`config.mk`:
```
export PLATFORM = asap7
export DESIGN_NAME = ks_adder_pipe
export DESIGN_NICKNAME = d
export VERILOG_FILES = /design/src/rtl/ks_adder_pipe.sv
export SDC_FILE = /design/constraint.sdc
export NUM_CORES = 1
export LEC_CHECK = 0
export BUFFER_PORTS_ARGS = -buffer_cell BUFx2_ASAP7_75t_R
export CAP_MARGIN = 20
export CORE_UTILIZATION = 60
export CORNER = TC
export CTS_CLUSTER_SIZE = 8
export DETAILED_ROUTE_END_ITERATION = 6
export PLACE_DENSITY = 0.81
export SLEW_MARGIN = 20
export SYNTH_ARGS = -nofsm -noshare
export SYNTH_HDL_FRONTEND = slang
export SYNTH_SLANG_ARGS = --single-unit
```
`constraint.sdc`:
```
# times in ps, capacitances in fF
create_clock -name clk -period 630 [get_ports clk]
set_clock_uncertainty 15 [all_clocks]
set_input_delay 31.5 -clock clk [delete_from_list [all_inputs] [get_ports clk]]
set_output_delay 31.5 -clock clk [all_outputs]
set_load 2 [all_outputs]
```
`src/rtl/ks_adder_pipe.sv`:
```
// ks_adder_pipe: pipelined Kogge-Stone adder/subtractor with signed overflow; define KS_ADDER_SAT_EN for signed saturation.
// Latency: D = 1 + ceil(LVL/REG_EVERY) cycles from accept to out_valid; one op per cycle when not stalled.
// Backpressure: global stall, all stages hold while out_valid & !out_ready; in_ready mirrors that advance.
module ks_adder_pipe #(
   parameter int N         = 64,
   parameter int REG_EVERY = 2
) (
   input  logic         clk,
   input  logic         rst_n,
   input  logic         in_valid,
   output logic         in_ready,
   input  logic [N-1:0] a,
   input  logic [N-1:0] b,
   input  logic         cin,
   input  logic         sub,
   output logic         out_valid,
   input  logic         out_ready,
   output logic [N-1:0] sum,
   output logic         cout,
   output logic         ovf
);
   localparam int LVL = $clog2(N);
   localparam int S   = (LVL + REG_EVERY - 1) / REG_EVERY;

   logic         init_done;
   logic         advance;

   logic         vq  [S];
   logic [N-1:0] gq  [S];
   logic [N-1:0] pq  [S];
   logic [N-1:0] hpq [S];
   logic         c0q [S];
   logic [N-1:0] gn  [S];
   logic [N-1:0] pn  [S];

   logic [N-1:0] bx, g0, p0;
   logic         c0;
   logic [N-1:0] gt, pt, lowm;
   logic [N-1:0] cv, sum_n;
   logic         cout_n, ovf_n;

   assign advance  = !out_valid | out_ready;
   assign in_ready = init_done & advance;

   always_comb begin
      bx    = sub ? ~b : b;
      c0    = sub | cin;
      g0    = a & bx;
      p0    = a ^ bx;
      // c0 acts as the bit -1 generate; absorbing it into bit 0 keeps the tree N bits wide.
      g0[0] = g0[0] | (p0[0] & c0);
   end

   always_comb begin
      gt   = '0;
      pt   = '0;
      lowm = '0;
      for (int s = 0; s < S; s++) begin
         gt = gq[s];
         pt = pq[s];
         for (int j = 0; j < REG_EVERY; j++) begin
            if (s * REG_EVERY + j < LVL) begin
               lowm = (N'(1) << (1 << (s * REG_EVERY + j))) - N'(1);
               gt   = gt | (pt & (gt << (1 << (s * REG_EVERY + j))));
               pt   = pt & ((pt << (1 << (s * REG_EVERY + j))) | lowm);
            end
         end
         gn[s] = gt;
         pn[s] = pt;
      end
   end

   always_comb begin
      cv     = {gn[S-1][N-2:0], c0q[S-1]};
      sum_n  = hpq[S-1] ^ cv;
      cout_n = gn[S-1][N-1];
      ovf_n  = gn[S-1][N-2] ^ gn[S-1][N-1];
`ifdef KS_ADDER_SAT_EN
      // Carry into the MSB set means both operands were non-negative: clamp to max positive.
      if (ovf_n) begin
         sum_n = gn[S-1][N-2] ? {1'b0, {(N-1){1'b1}}} : {1'b1, {(N-1){1'b0}}};
      end
`endif
   end

   always_ff @(posedge clk or negedge rst_n) begin
      if (!rst_n) begin
         init_done <= 1'b0;
         out_valid <= 1'b0;
         sum       <= '0;
         cout      <= 1'b0;
         ovf       <= 1'b0;
         for (int s = 0; s < S; s++) begin
            vq[s]  <= 1'b0;
            gq[s]  <= '0;
            pq[s]  <= '0;
            hpq[s] <= '0;
            c0q[s] <= 1'b0;
         end
      end else begin
         init_done <= 1'b1;
         if (advance) begin
            vq[0]  <= in_valid & in_ready;
            gq[0]  <= g0;
            pq[0]  <= p0;
            hpq[0] <= p0;
            c0q[0] <= c0;
            for (int s = 1; s < S; s++) begin
               vq[s]  <= vq[s-1];
               gq[s]  <= gn[s-1];
               pq[s]  <= pn[s-1];
               hpq[s] <= hpq[s-1];
               c0q[s] <= c0q[s-1];
            end
            out_valid <= vq[S-1];
            sum       <= sum_n;
            cout      <= cout_n;
            ovf       <= ovf_n;
         end
      end
   end
endmodule
```
* After elaboration in Yosys (flattened, before gate mapping)
Index checks and enable logic that the tools add are counted.
** Storage, ports and cells
- Register bits :: 586
- Latch bits :: 0
- Bits in writable memories :: 0
- ROM bits :: 0
- Input bits :: 134
- Logic and storage cells :: 49
- Memories kept :: 0
** Cells by class
- $add $sub $neg :: 0
- $mul :: 0
- Divide/modulo/power cells :: 0
- $lt $le $gt $ge :: 0
- Equal/unequal tests :: 0
- Shifts and indexed selects :: 0
- Mux-type cells :: 1
- Bitwise gates (word level) :: 28
- Reduce and logical (&&, ||, !) cells :: 1
** Operators by type and width (number)
- $and A64 B64 Y64 :: 12
- $or A64 B64 Y64 :: 6
- $xor A64 B64 Y64 :: 2
- $mux W64 :: 1
- $not A64 Y64 :: 1
- $and A1 B1 Y1 :: 3
- $or A1 B1 Y1 :: 3
- $logic_not A1 Y1 :: 1
- $xor A1 B1 Y1 :: 1

* Depth between registers and ports, before layout
Gate-level depths: netlist of the first run.
- Word-level depth :: 5
- Mapped depth :: 7
- Gate-level depth less buffers :: 4

* Worst setup path before layout of the first run
OpenSTA, ideal clock, no wires.
- Path type :: register to register
- From :: register out_valid
- To :: register pq[126] in the netlist's numbering
- Data arrival time :: 207.3 ps
- Required time :: 586.4 ps
- Setup slack :: 379.1 ps
- Cell stages (with the launch flop) :: 7
- Path through :: DFFASRHQNx1 -> BUFx6f -> NOR2x2 -> BUFx3 -> BUFx2 -> OR5x1 -> OAI21x1
** Between the ends
- Longest elaborated chain between the ends :: 2
** Ends and longest elaborated chain
- start: declaration :: RTL line 16 : output logic out_valid,
- start signal: assignment :: RTL line 115 : out_valid <= vq[S-1];
- $logic_not A1 Y1 :: RTL line 42 : assign advance = !out_valid | out_ready;
- $or A1 B1 Y1 :: RTL line 42
- end signal: indexed assignment :: RTL line 111 : pq[s] <= pn[s-1];
- end: declaration :: RTL line 30 : logic [N-1:0] pq [S];
No other way between the ends.
A chain may end at the register's enable or synchronous reset.

* Worst setup path after layout of the first run
- From :: register out_valid
- To :: register gq[92] in the netlist's numbering
** Between the ends
- Longest elaborated chain between the ends :: 2
** Ends and longest elaborated chain
- $logic_not A1 Y1 :: RTL line 42
- $or A1 B1 Y1 :: RTL line 42
- end signal: indexed assignment :: RTL line 110 : gq[s] <= gn[s-1];
- end: declaration :: RTL line 29 : logic [N-1:0] gq [S];
No other way between the ends.

==> impl_metrics.csv, run 1 <==
group,metric,value,unit
detailed_routing,post_drt_wl_per_cell,2.39,um
timing,max_slew_margin,0.0517,
clocking,htreeDepth,3,
synthesis,synth_top_area_cell,"DFFASRHQNx1",
grt,grt_max_degree,145,
pwr,power_frac_comb,0.356,
placement,dp_hpwl,6040,um
synthesis,synth_cells,2539,
synthesis,yosysUniqueCellTypes,29,
placement,numPortBuffers,201,
synthesis,seq_area_frac_synth,0.513,
job,maxCapViolations,0,
synthesis,synth.most_common_cell,"DFFASRHQNx1",
layout,instances_no_fill,3948,
synthesis,synth_warnings,1,
clocking,clkSlewWorstSetupHoldPaths,10,ps
layout,area_delta_synth_final,22.0,%
detailed_routing,vias,29569,
critical_path,required,685,ps
die,die_x,28.4,um
layout,diodes,0,
detailed_routing,vias_per_cell,7.49,
die,io_pins,202,
synthesis,synth_common_cells,"566 x DFFASRHQNx1, 248 x AOI21x1, 204 x OA21x2",
layout,drive_gt1_frac,0.373,
timing,finalHoldViolations,0,
detailed_routing,drtPass1Iterations,5,
pwr,ir_drop,4.92,mV
pwr,p_clk_frac,0.251,
die,dieArea,807,um^2
clocking,root_buffer,"BUFx8",
synthesis,synth_area,418,um^2
detailed_routing,antenna_left,0,
layout,regArea,215,um^2
placement,placed_cells,3378,
timing,rsz0062_at_grt,"false",
pwr,pwr-share-seq,0.393,
grt,grt_pass1_wl,14600,um
critical_path,crit_type,"flip-flop to flip-flop",
pwr,p_sw_frac,0.346,
timing,tightest_slew,303,ps
die,coreArea,690,um^2
die,rows,97,
detailed_routing,wl_m2,2990,um
pwr,power_leakage,347,nW
synthesis,synth_top_cell_area_share,0.513,
critical_path,critPathMaxFanout,85,
timing,setup_tns,0,ps
outcome,status,"finished, final reports clean",
clocking,ctsLongestPathBuffers,3,
placement,gp_congestion,0.604,
synthesis,synthTopCellsByArea,"DFFASRHQNx1 51%, AOI21x1 6.9%, OA21x2 5.0%",
grt,grt_overflow_total,0,
grt,gr-usage-all-layers,0.140,
clocking,clock_latency,101,ps
synthesis,ys_dominant_reg_cell,"DFFASRHQNx1",
detailed_routing,dr_wl_m3,4880,um
clocking,cts_sinks,566,
layout,finalNetCount,3834,
timing,setup_viol,0,
synthesis,synth-seq-cells,566,
synthesis,syn_avg_cell_area,0.165,um^2
detailed_routing,drt_iter0_drc,919,
pwr,p_sw,1.80,mW
clocking,cts_buffers,80,
synthesis,synthArstFlopShare,1.00,
timing,period_needed,490,ps
layout,fillers,2944,
detailed_routing,routed_wl,9430,um
grt,grt_pass1_vias,27213,
critical_path,cp-end-kind,"flip-flop",
critical_path,crit_path_start_kind,"flip-flop",
die,initial_core_util,0.606,
timing,fmax,2.04,GHz
worst_hold_path,hold_path_class,"primary input to flip-flop",
detailed_routing,wl_m4,1290,um
timing,slew_viol_final,0,
pwr,p_int,3.42,mW
pwr,p_per_area,10200,mW/mm^2
critical_path,arrival,546,ps
layout,multi_input_area,177,um^2
die,dieHeight,28.4,um
detailed_routing,remaining_drc_errors,0,
timing,finalCritPeriodShare,0.779,
clocking,cts_tree,"built",
==> timing repair <==
item                      4_1_cts  5_1_grt
setup buffers                   0        0
hold endpoints to repair      236       16
hold buffers                  476        1
==> flip-flops by register name, indices dropped and copies added, names as in the netlist <==
| register | count |
|---|---|
| gq | 192 |
| pq | 172 |
| hpq | 128 |
| sum | 64 |
| c0q | 3 |
| vq | 3 |
| cout | 1 |
| init_done | 1 |
| out_valid | 1 |
| ovf | 1 |
==> stage by stage <==
stage	utilization	hold slack [ps]	setup WS (ps)	total power [mW]	instance area, um^2
6_report	0.739	4.35	140	5.22	510
3_3_place_gp	0.647	40.9	238	3.73	447
3_5_place_dp	0.647	37.3	223	3.77	447
2_1_floorplan	-	-4.66	379	3.54	443
4_1_cts	0.735	0.230	188	5.17	508
5_1_grt	0.739	0.957	159	5.36	510
==> final timing paths <==
kind	to	start	slack (ps)	cells past startpoint
setup / recovery	gq[92]	out_valid	140	6
hold / removal	gq[151]	a[23]	4	6
setup reg to reg	gq[92]	out_valid	140	6
hold reg to reg	hpq[51]	hpq[115]	34	1
max in group asynchronous	pq[162]	rst_n	473	7
min in group asynchronous	gq[189]	rst_n	8	6
==> critical path, cell delays in order, from the launching register on <==
cell,delay [ps]
DFFASRHQNx1,88
OR2x6,66
BUFx24,46
BUFx24,45
BUFx10,58
AND3x1,39
AOI21x1,14
==> layout make-up <==
| cell class | count | area share |
|---|---|---|
| Inverter | 136 | 0.0117 |
| Multi-Input combinational cell | 1644 | 0.346 |
| Tie cell | 567 | 0.0486 |
| Clock inverter | 3 | 0.000857 |
| Clock buffer | 84 | 0.0499 |
| Sequential cell | 566 | 0.420 |
| Timing Repair Buffer | 705 | 0.108 |
| Tap cell | 243 | 0.0139 |
==> logic make-up (layout without fill, tap and decap cells) <==
group           after synthesis  after routing  synth area share
flops                       566            566             0.513
simple gates                688            688             0.152
compound gates              763            763             0.196
other cells                   1            567          0.000105
xor+xnor                    193            193            0.0749
buf+inv                     328            928            0.0646
==> layer usage <==
layer,GRT usage,share of wire,up-vias
M6,0,0,0
M4,0.0345,0.14,291
M3,0.293,0.52,2487
M1,-,-,10392
M7,0,0,-
M2,0.331,0.32,16397
M5,0.0289,0.028,2
==> power by group through the flow <==
stage | clock [mW] | sequential, mW | combinational, mW
final | 1.31 | 2.05 | 1.86
after global routing | 1.35 | 2.08 | 1.93
after CTS | 1.31 | 2.04 | 1.82
after detailed placement | 0 | 2.06 | 1.71
after global placement | 0 | 2.05 | 1.69
after floorplan | 0 | 1.86 | 1.68
==> cell usage in the layout (no fill, tap or decap), types with 3 or more instances in the layout <==
master       instances
OA21x2             204
BUFx16f             74
TIEHIx1            567
OR5x1              108
NAND2x1             17
DFFASRHQNx1        566
OR3x1              155
XNOR2x1             10
AND2x2             189
OR2x2               18
INVx1              136
BUFx8               12
XOR2x2              95
BUFx24               6
BUFx10               3
INVx8                3
AO21x1             145
AOI21x1            248
OA211x2              8
BUFx2              675
BUFx6f              13
OR4x1                3
OAI21x1            157
XOR2x1              16
BUFx3                6
XNOR2x2             72
NOR2x1              66
AND3x1             129
Power figures use the tool's default switching activity.
==> inputs of run 2 (changes only) <==
--- a/config.mk
+++ b/config.mk
@@ -7,11 +7,11 @@
 export LEC_CHECK = 0
 export BUFFER_PORTS_ARGS = -buffer_cell BUFx2_ASAP7_75t_R
 export CAP_MARGIN = 20
-export CORE_UTILIZATION = 60
+export CORE_UTILIZATION = 55
 export CORNER = TC
 export CTS_CLUSTER_SIZE = 8
 export DETAILED_ROUTE_END_ITERATION = 6
-export PLACE_DENSITY = 0.81
+export PLACE_DENSITY = 0.78
 export SLEW_MARGIN = 20
 export SYNTH_ARGS = -nofsm -noshare
 export SYNTH_HDL_FRONTEND = slang
==> constraint.sdc (replaced) <==
# times in ps, capacitances in fF
create_clock -name clk -period 440 [get_ports clk]
set_clock_uncertainty 15 [all_clocks]
set_input_delay 22 -clock clk [delete_from_list [all_inputs] [get_ports clk]]
set_output_delay 22 -clock clk [all_outputs]
set_load 2 [all_outputs]
==> run 2 against run 1 <==
Setup slack worse by 130 ps. Via count up 2.4%. Non-clock buffer count up 106. Combinational power up 45%. Final cell count up 2.9%. Clock power up 43%. Die area up 8.4%. Hold slack better by 2.7 ps. Global-route usage down 0.80 points. Critical path depth down 2. Cell area up 1.5%. Largest power group unchanged.
==> impl_metrics.csv, run 2 (synthesized netlist as in run 1, its figures left out) <==
group,metric,value,unit
outcome,status,"finished, final reports clean",
critical_path,critPathMaxFanout,66,
layout,finalNetCount,3940,
critical_path,required,403,ps
pwr,power_leakage,353,nW
detailed_routing,post_drt_wl_per_cell,2.36,um
layout,final_common_cell,"BUFx2",
clocking,postCtsSetupRepairBufs,0,
critical_path,crit_end,"in_ready",
timing,finalCritPeriodShare,0.974,
critical_path,r2r_start,"out_valid",
die,dieHeight,29.6,um
layout,top_register,"gq",
die,rows,101,
layout,reg.largest.list,"gq x192, pq x172, hpq x128",
job,maxCapViolations,0,
critical_path,crit_type,"flip-flop to primary output",
detailed_routing,vias,30289,
grt,gr-usage-all-layers,0.132,
detailed_routing,drtPass1Iterations,4,
placement,dp_hpwl,6260,um
layout,area_delta_synth_final,23.7,%
grt,grt_pass1_vias,27453,
grt,grt_max_degree,96,
clocking,root_buffer,"BUFx8",
detailed_routing,remaining_drc_errors,0,
timing,setup_viol,0,
clocking,htreeDepth,3,
critical_path,crit-reg2reg-capture,"gq[191]",
die,io_pins,202,
layout,regArea,215,um^2
die,coreArea,751,um^2
layout,multi_input_area,177,um^2
detailed_routing,drt_iter0_drc,927,
clocking,ctsLongestPathBuffers,3,
clocking,clock_latency,100,ps
detailed_routing,routed_wl,9600,um
die,dieArea,875,um^2
critical_path,r2r_cells,7,
critical_path,max_stage_delay,89,ps
timing,finalHoldViolations,0,
detailed_routing,wl_m4,1300,um
layout,drive_gt1_frac,0.390,
detailed_routing,dr_wl_m3,4890,um
die,initial_core_util,0.557,
clocking,clkSlewWorstSetupHoldPaths,11,ps
timing,period_needed,428,ps
detailed_routing,wl_m2,3120,um
detailed_routing,antenna_left,0,
placement,placed_cells,3406,
clocking,cts_sinks,566,
timing,fmax,2.33,GHz
placement,numPortBuffers,201,
placement,placed_area,450,um^2
die,die_x,29.6,um
critical_path,cp_cell_sequence,"NOR2x2, BUFx10, NOR2x1, BUFx2",
critical_path,slowest_stage,"DFFASRHQNx1",
timing,slew_viol_final,0,
layout,design_area,518,um^2
pwr,ir_drop,5.91,mV
pwr,p_per_area,14500,mW/mm^2
grt,grt_overflow_total,0,
clocking,cts_buffers,80,
placement,gp_congestion,0.603,
detailed_routing,vias_per_cell,7.45,
critical_path,crit_path_start_kind,"flip-flop",
grt,grt_pass1_wl,14900,um
layout,fillers,3332,
layout,diodes,0,
timing,max_slew_margin,0.450,
critical_path,cp-end-kind,"primary output",
timing,tightest_slew,176,ps
timing,rsz0062_at_grt,"false",
timing,hold-worst-slack,7.01,ps
layout,instances_no_fill,4063,
critical_path,arrival,391,ps
critical_path,crit_start,"out_valid",
layout,largest_reg_flops,192,
critical_path,r2r_slack,26,ps
timing,setup_tns,0,ps
clocking,cts_tree,"built",
worst_hold_path,hold_path_class,"primary input to flip-flop",
layout,final_cell_mix,"769 x BUFx2, 567 x TIEHIx1, 566 x DFFASRHQNx1",
-- run 2: changes by cell type in the layout (fill, tap and decap cells not counted) --
cell	delta
INVx8	-1
BUFx3	+7
BUFx16f	-1
BUFx2	+94
BUFx24	-4
CKINVDCx11	+1
BUFx6f	+6
BUFx10	+3
-- run 2: final cells by class --
class,count,share of cell area
Clock inverter,3,0.00130
Tie cell,567,0.0479
Clock buffer,83,0.0486
Inverter,136,0.0115
Sequential cell,566,0.414
Tap cell,253,0.0143
Multi-Input combinational cell,1644,0.341
Timing Repair Buffer,811,0.121
-- run 2: worst min-delay path by stage --
stage	cells after the start	startpoint	end
2_1_floorplan	0	rst_n	c0q[0]
3_3_place_gp	1	rst_n	hpq[37]
3_5_place_dp	1	rst_n	gq[104]
4_1_cts	7	a[59]	pq[187]
5_1_grt	6	a[30]	pq[158]
6_report	6	a[47]	pq[175]
-- run 2: critical path, delay by kind of cell, from the launching register on --
family | cells | cell delay [ps]
flip-flops | 1 | 89
buffers and inverters | 2 | 80
AND/OR/NAND/NOR | 2 | 89
-- run 2: per-layer routing --
metal | up-vias | GRT usage | part of all wire
M2 | 16900 | 0.314 | 0.33
M4 | 267 | 0.0324 | 0.14
M3 | 2520 | 0.272 | 0.51
M1 | 10602 | - | -
M6 | 0 | 0 | 0
M5 | 0 | 0.0293 | 0.030
M7 | - | 0 | 0
-- run 2: power by group --
group | total (mW) | switching [mW] | internal [mW] | leakage (nW)
Clock | 1.87 | 0.660 | 1.21 | 40.4
Sequential | 2.94 | 0.690 | 2.25 | 96.5
Combinational | 2.69 | 1.25 | 1.44 | 216
-- run 2: metrics by stage --
step | setup slack [ps] | util | power, mW
2_1_floorplan | 189 | - | 5.06
3_3_place_gp | 90.8 | 0.599 | 5.39
3_5_place_dp | 86.7 | 0.599 | 5.43
4_1_cts | 26.9 | 0.689 | 7.47
5_1_grt | 7.55 | 0.689 | 7.70
6_report | 11.6 | 0.689 | 7.50
-- run 2: what timing repair did --
action                                  in CTS  in global routing
hold endpoints to repair                   359                  0
hold buffers                               571                  0
endpoints found under the setup margin       0                  0
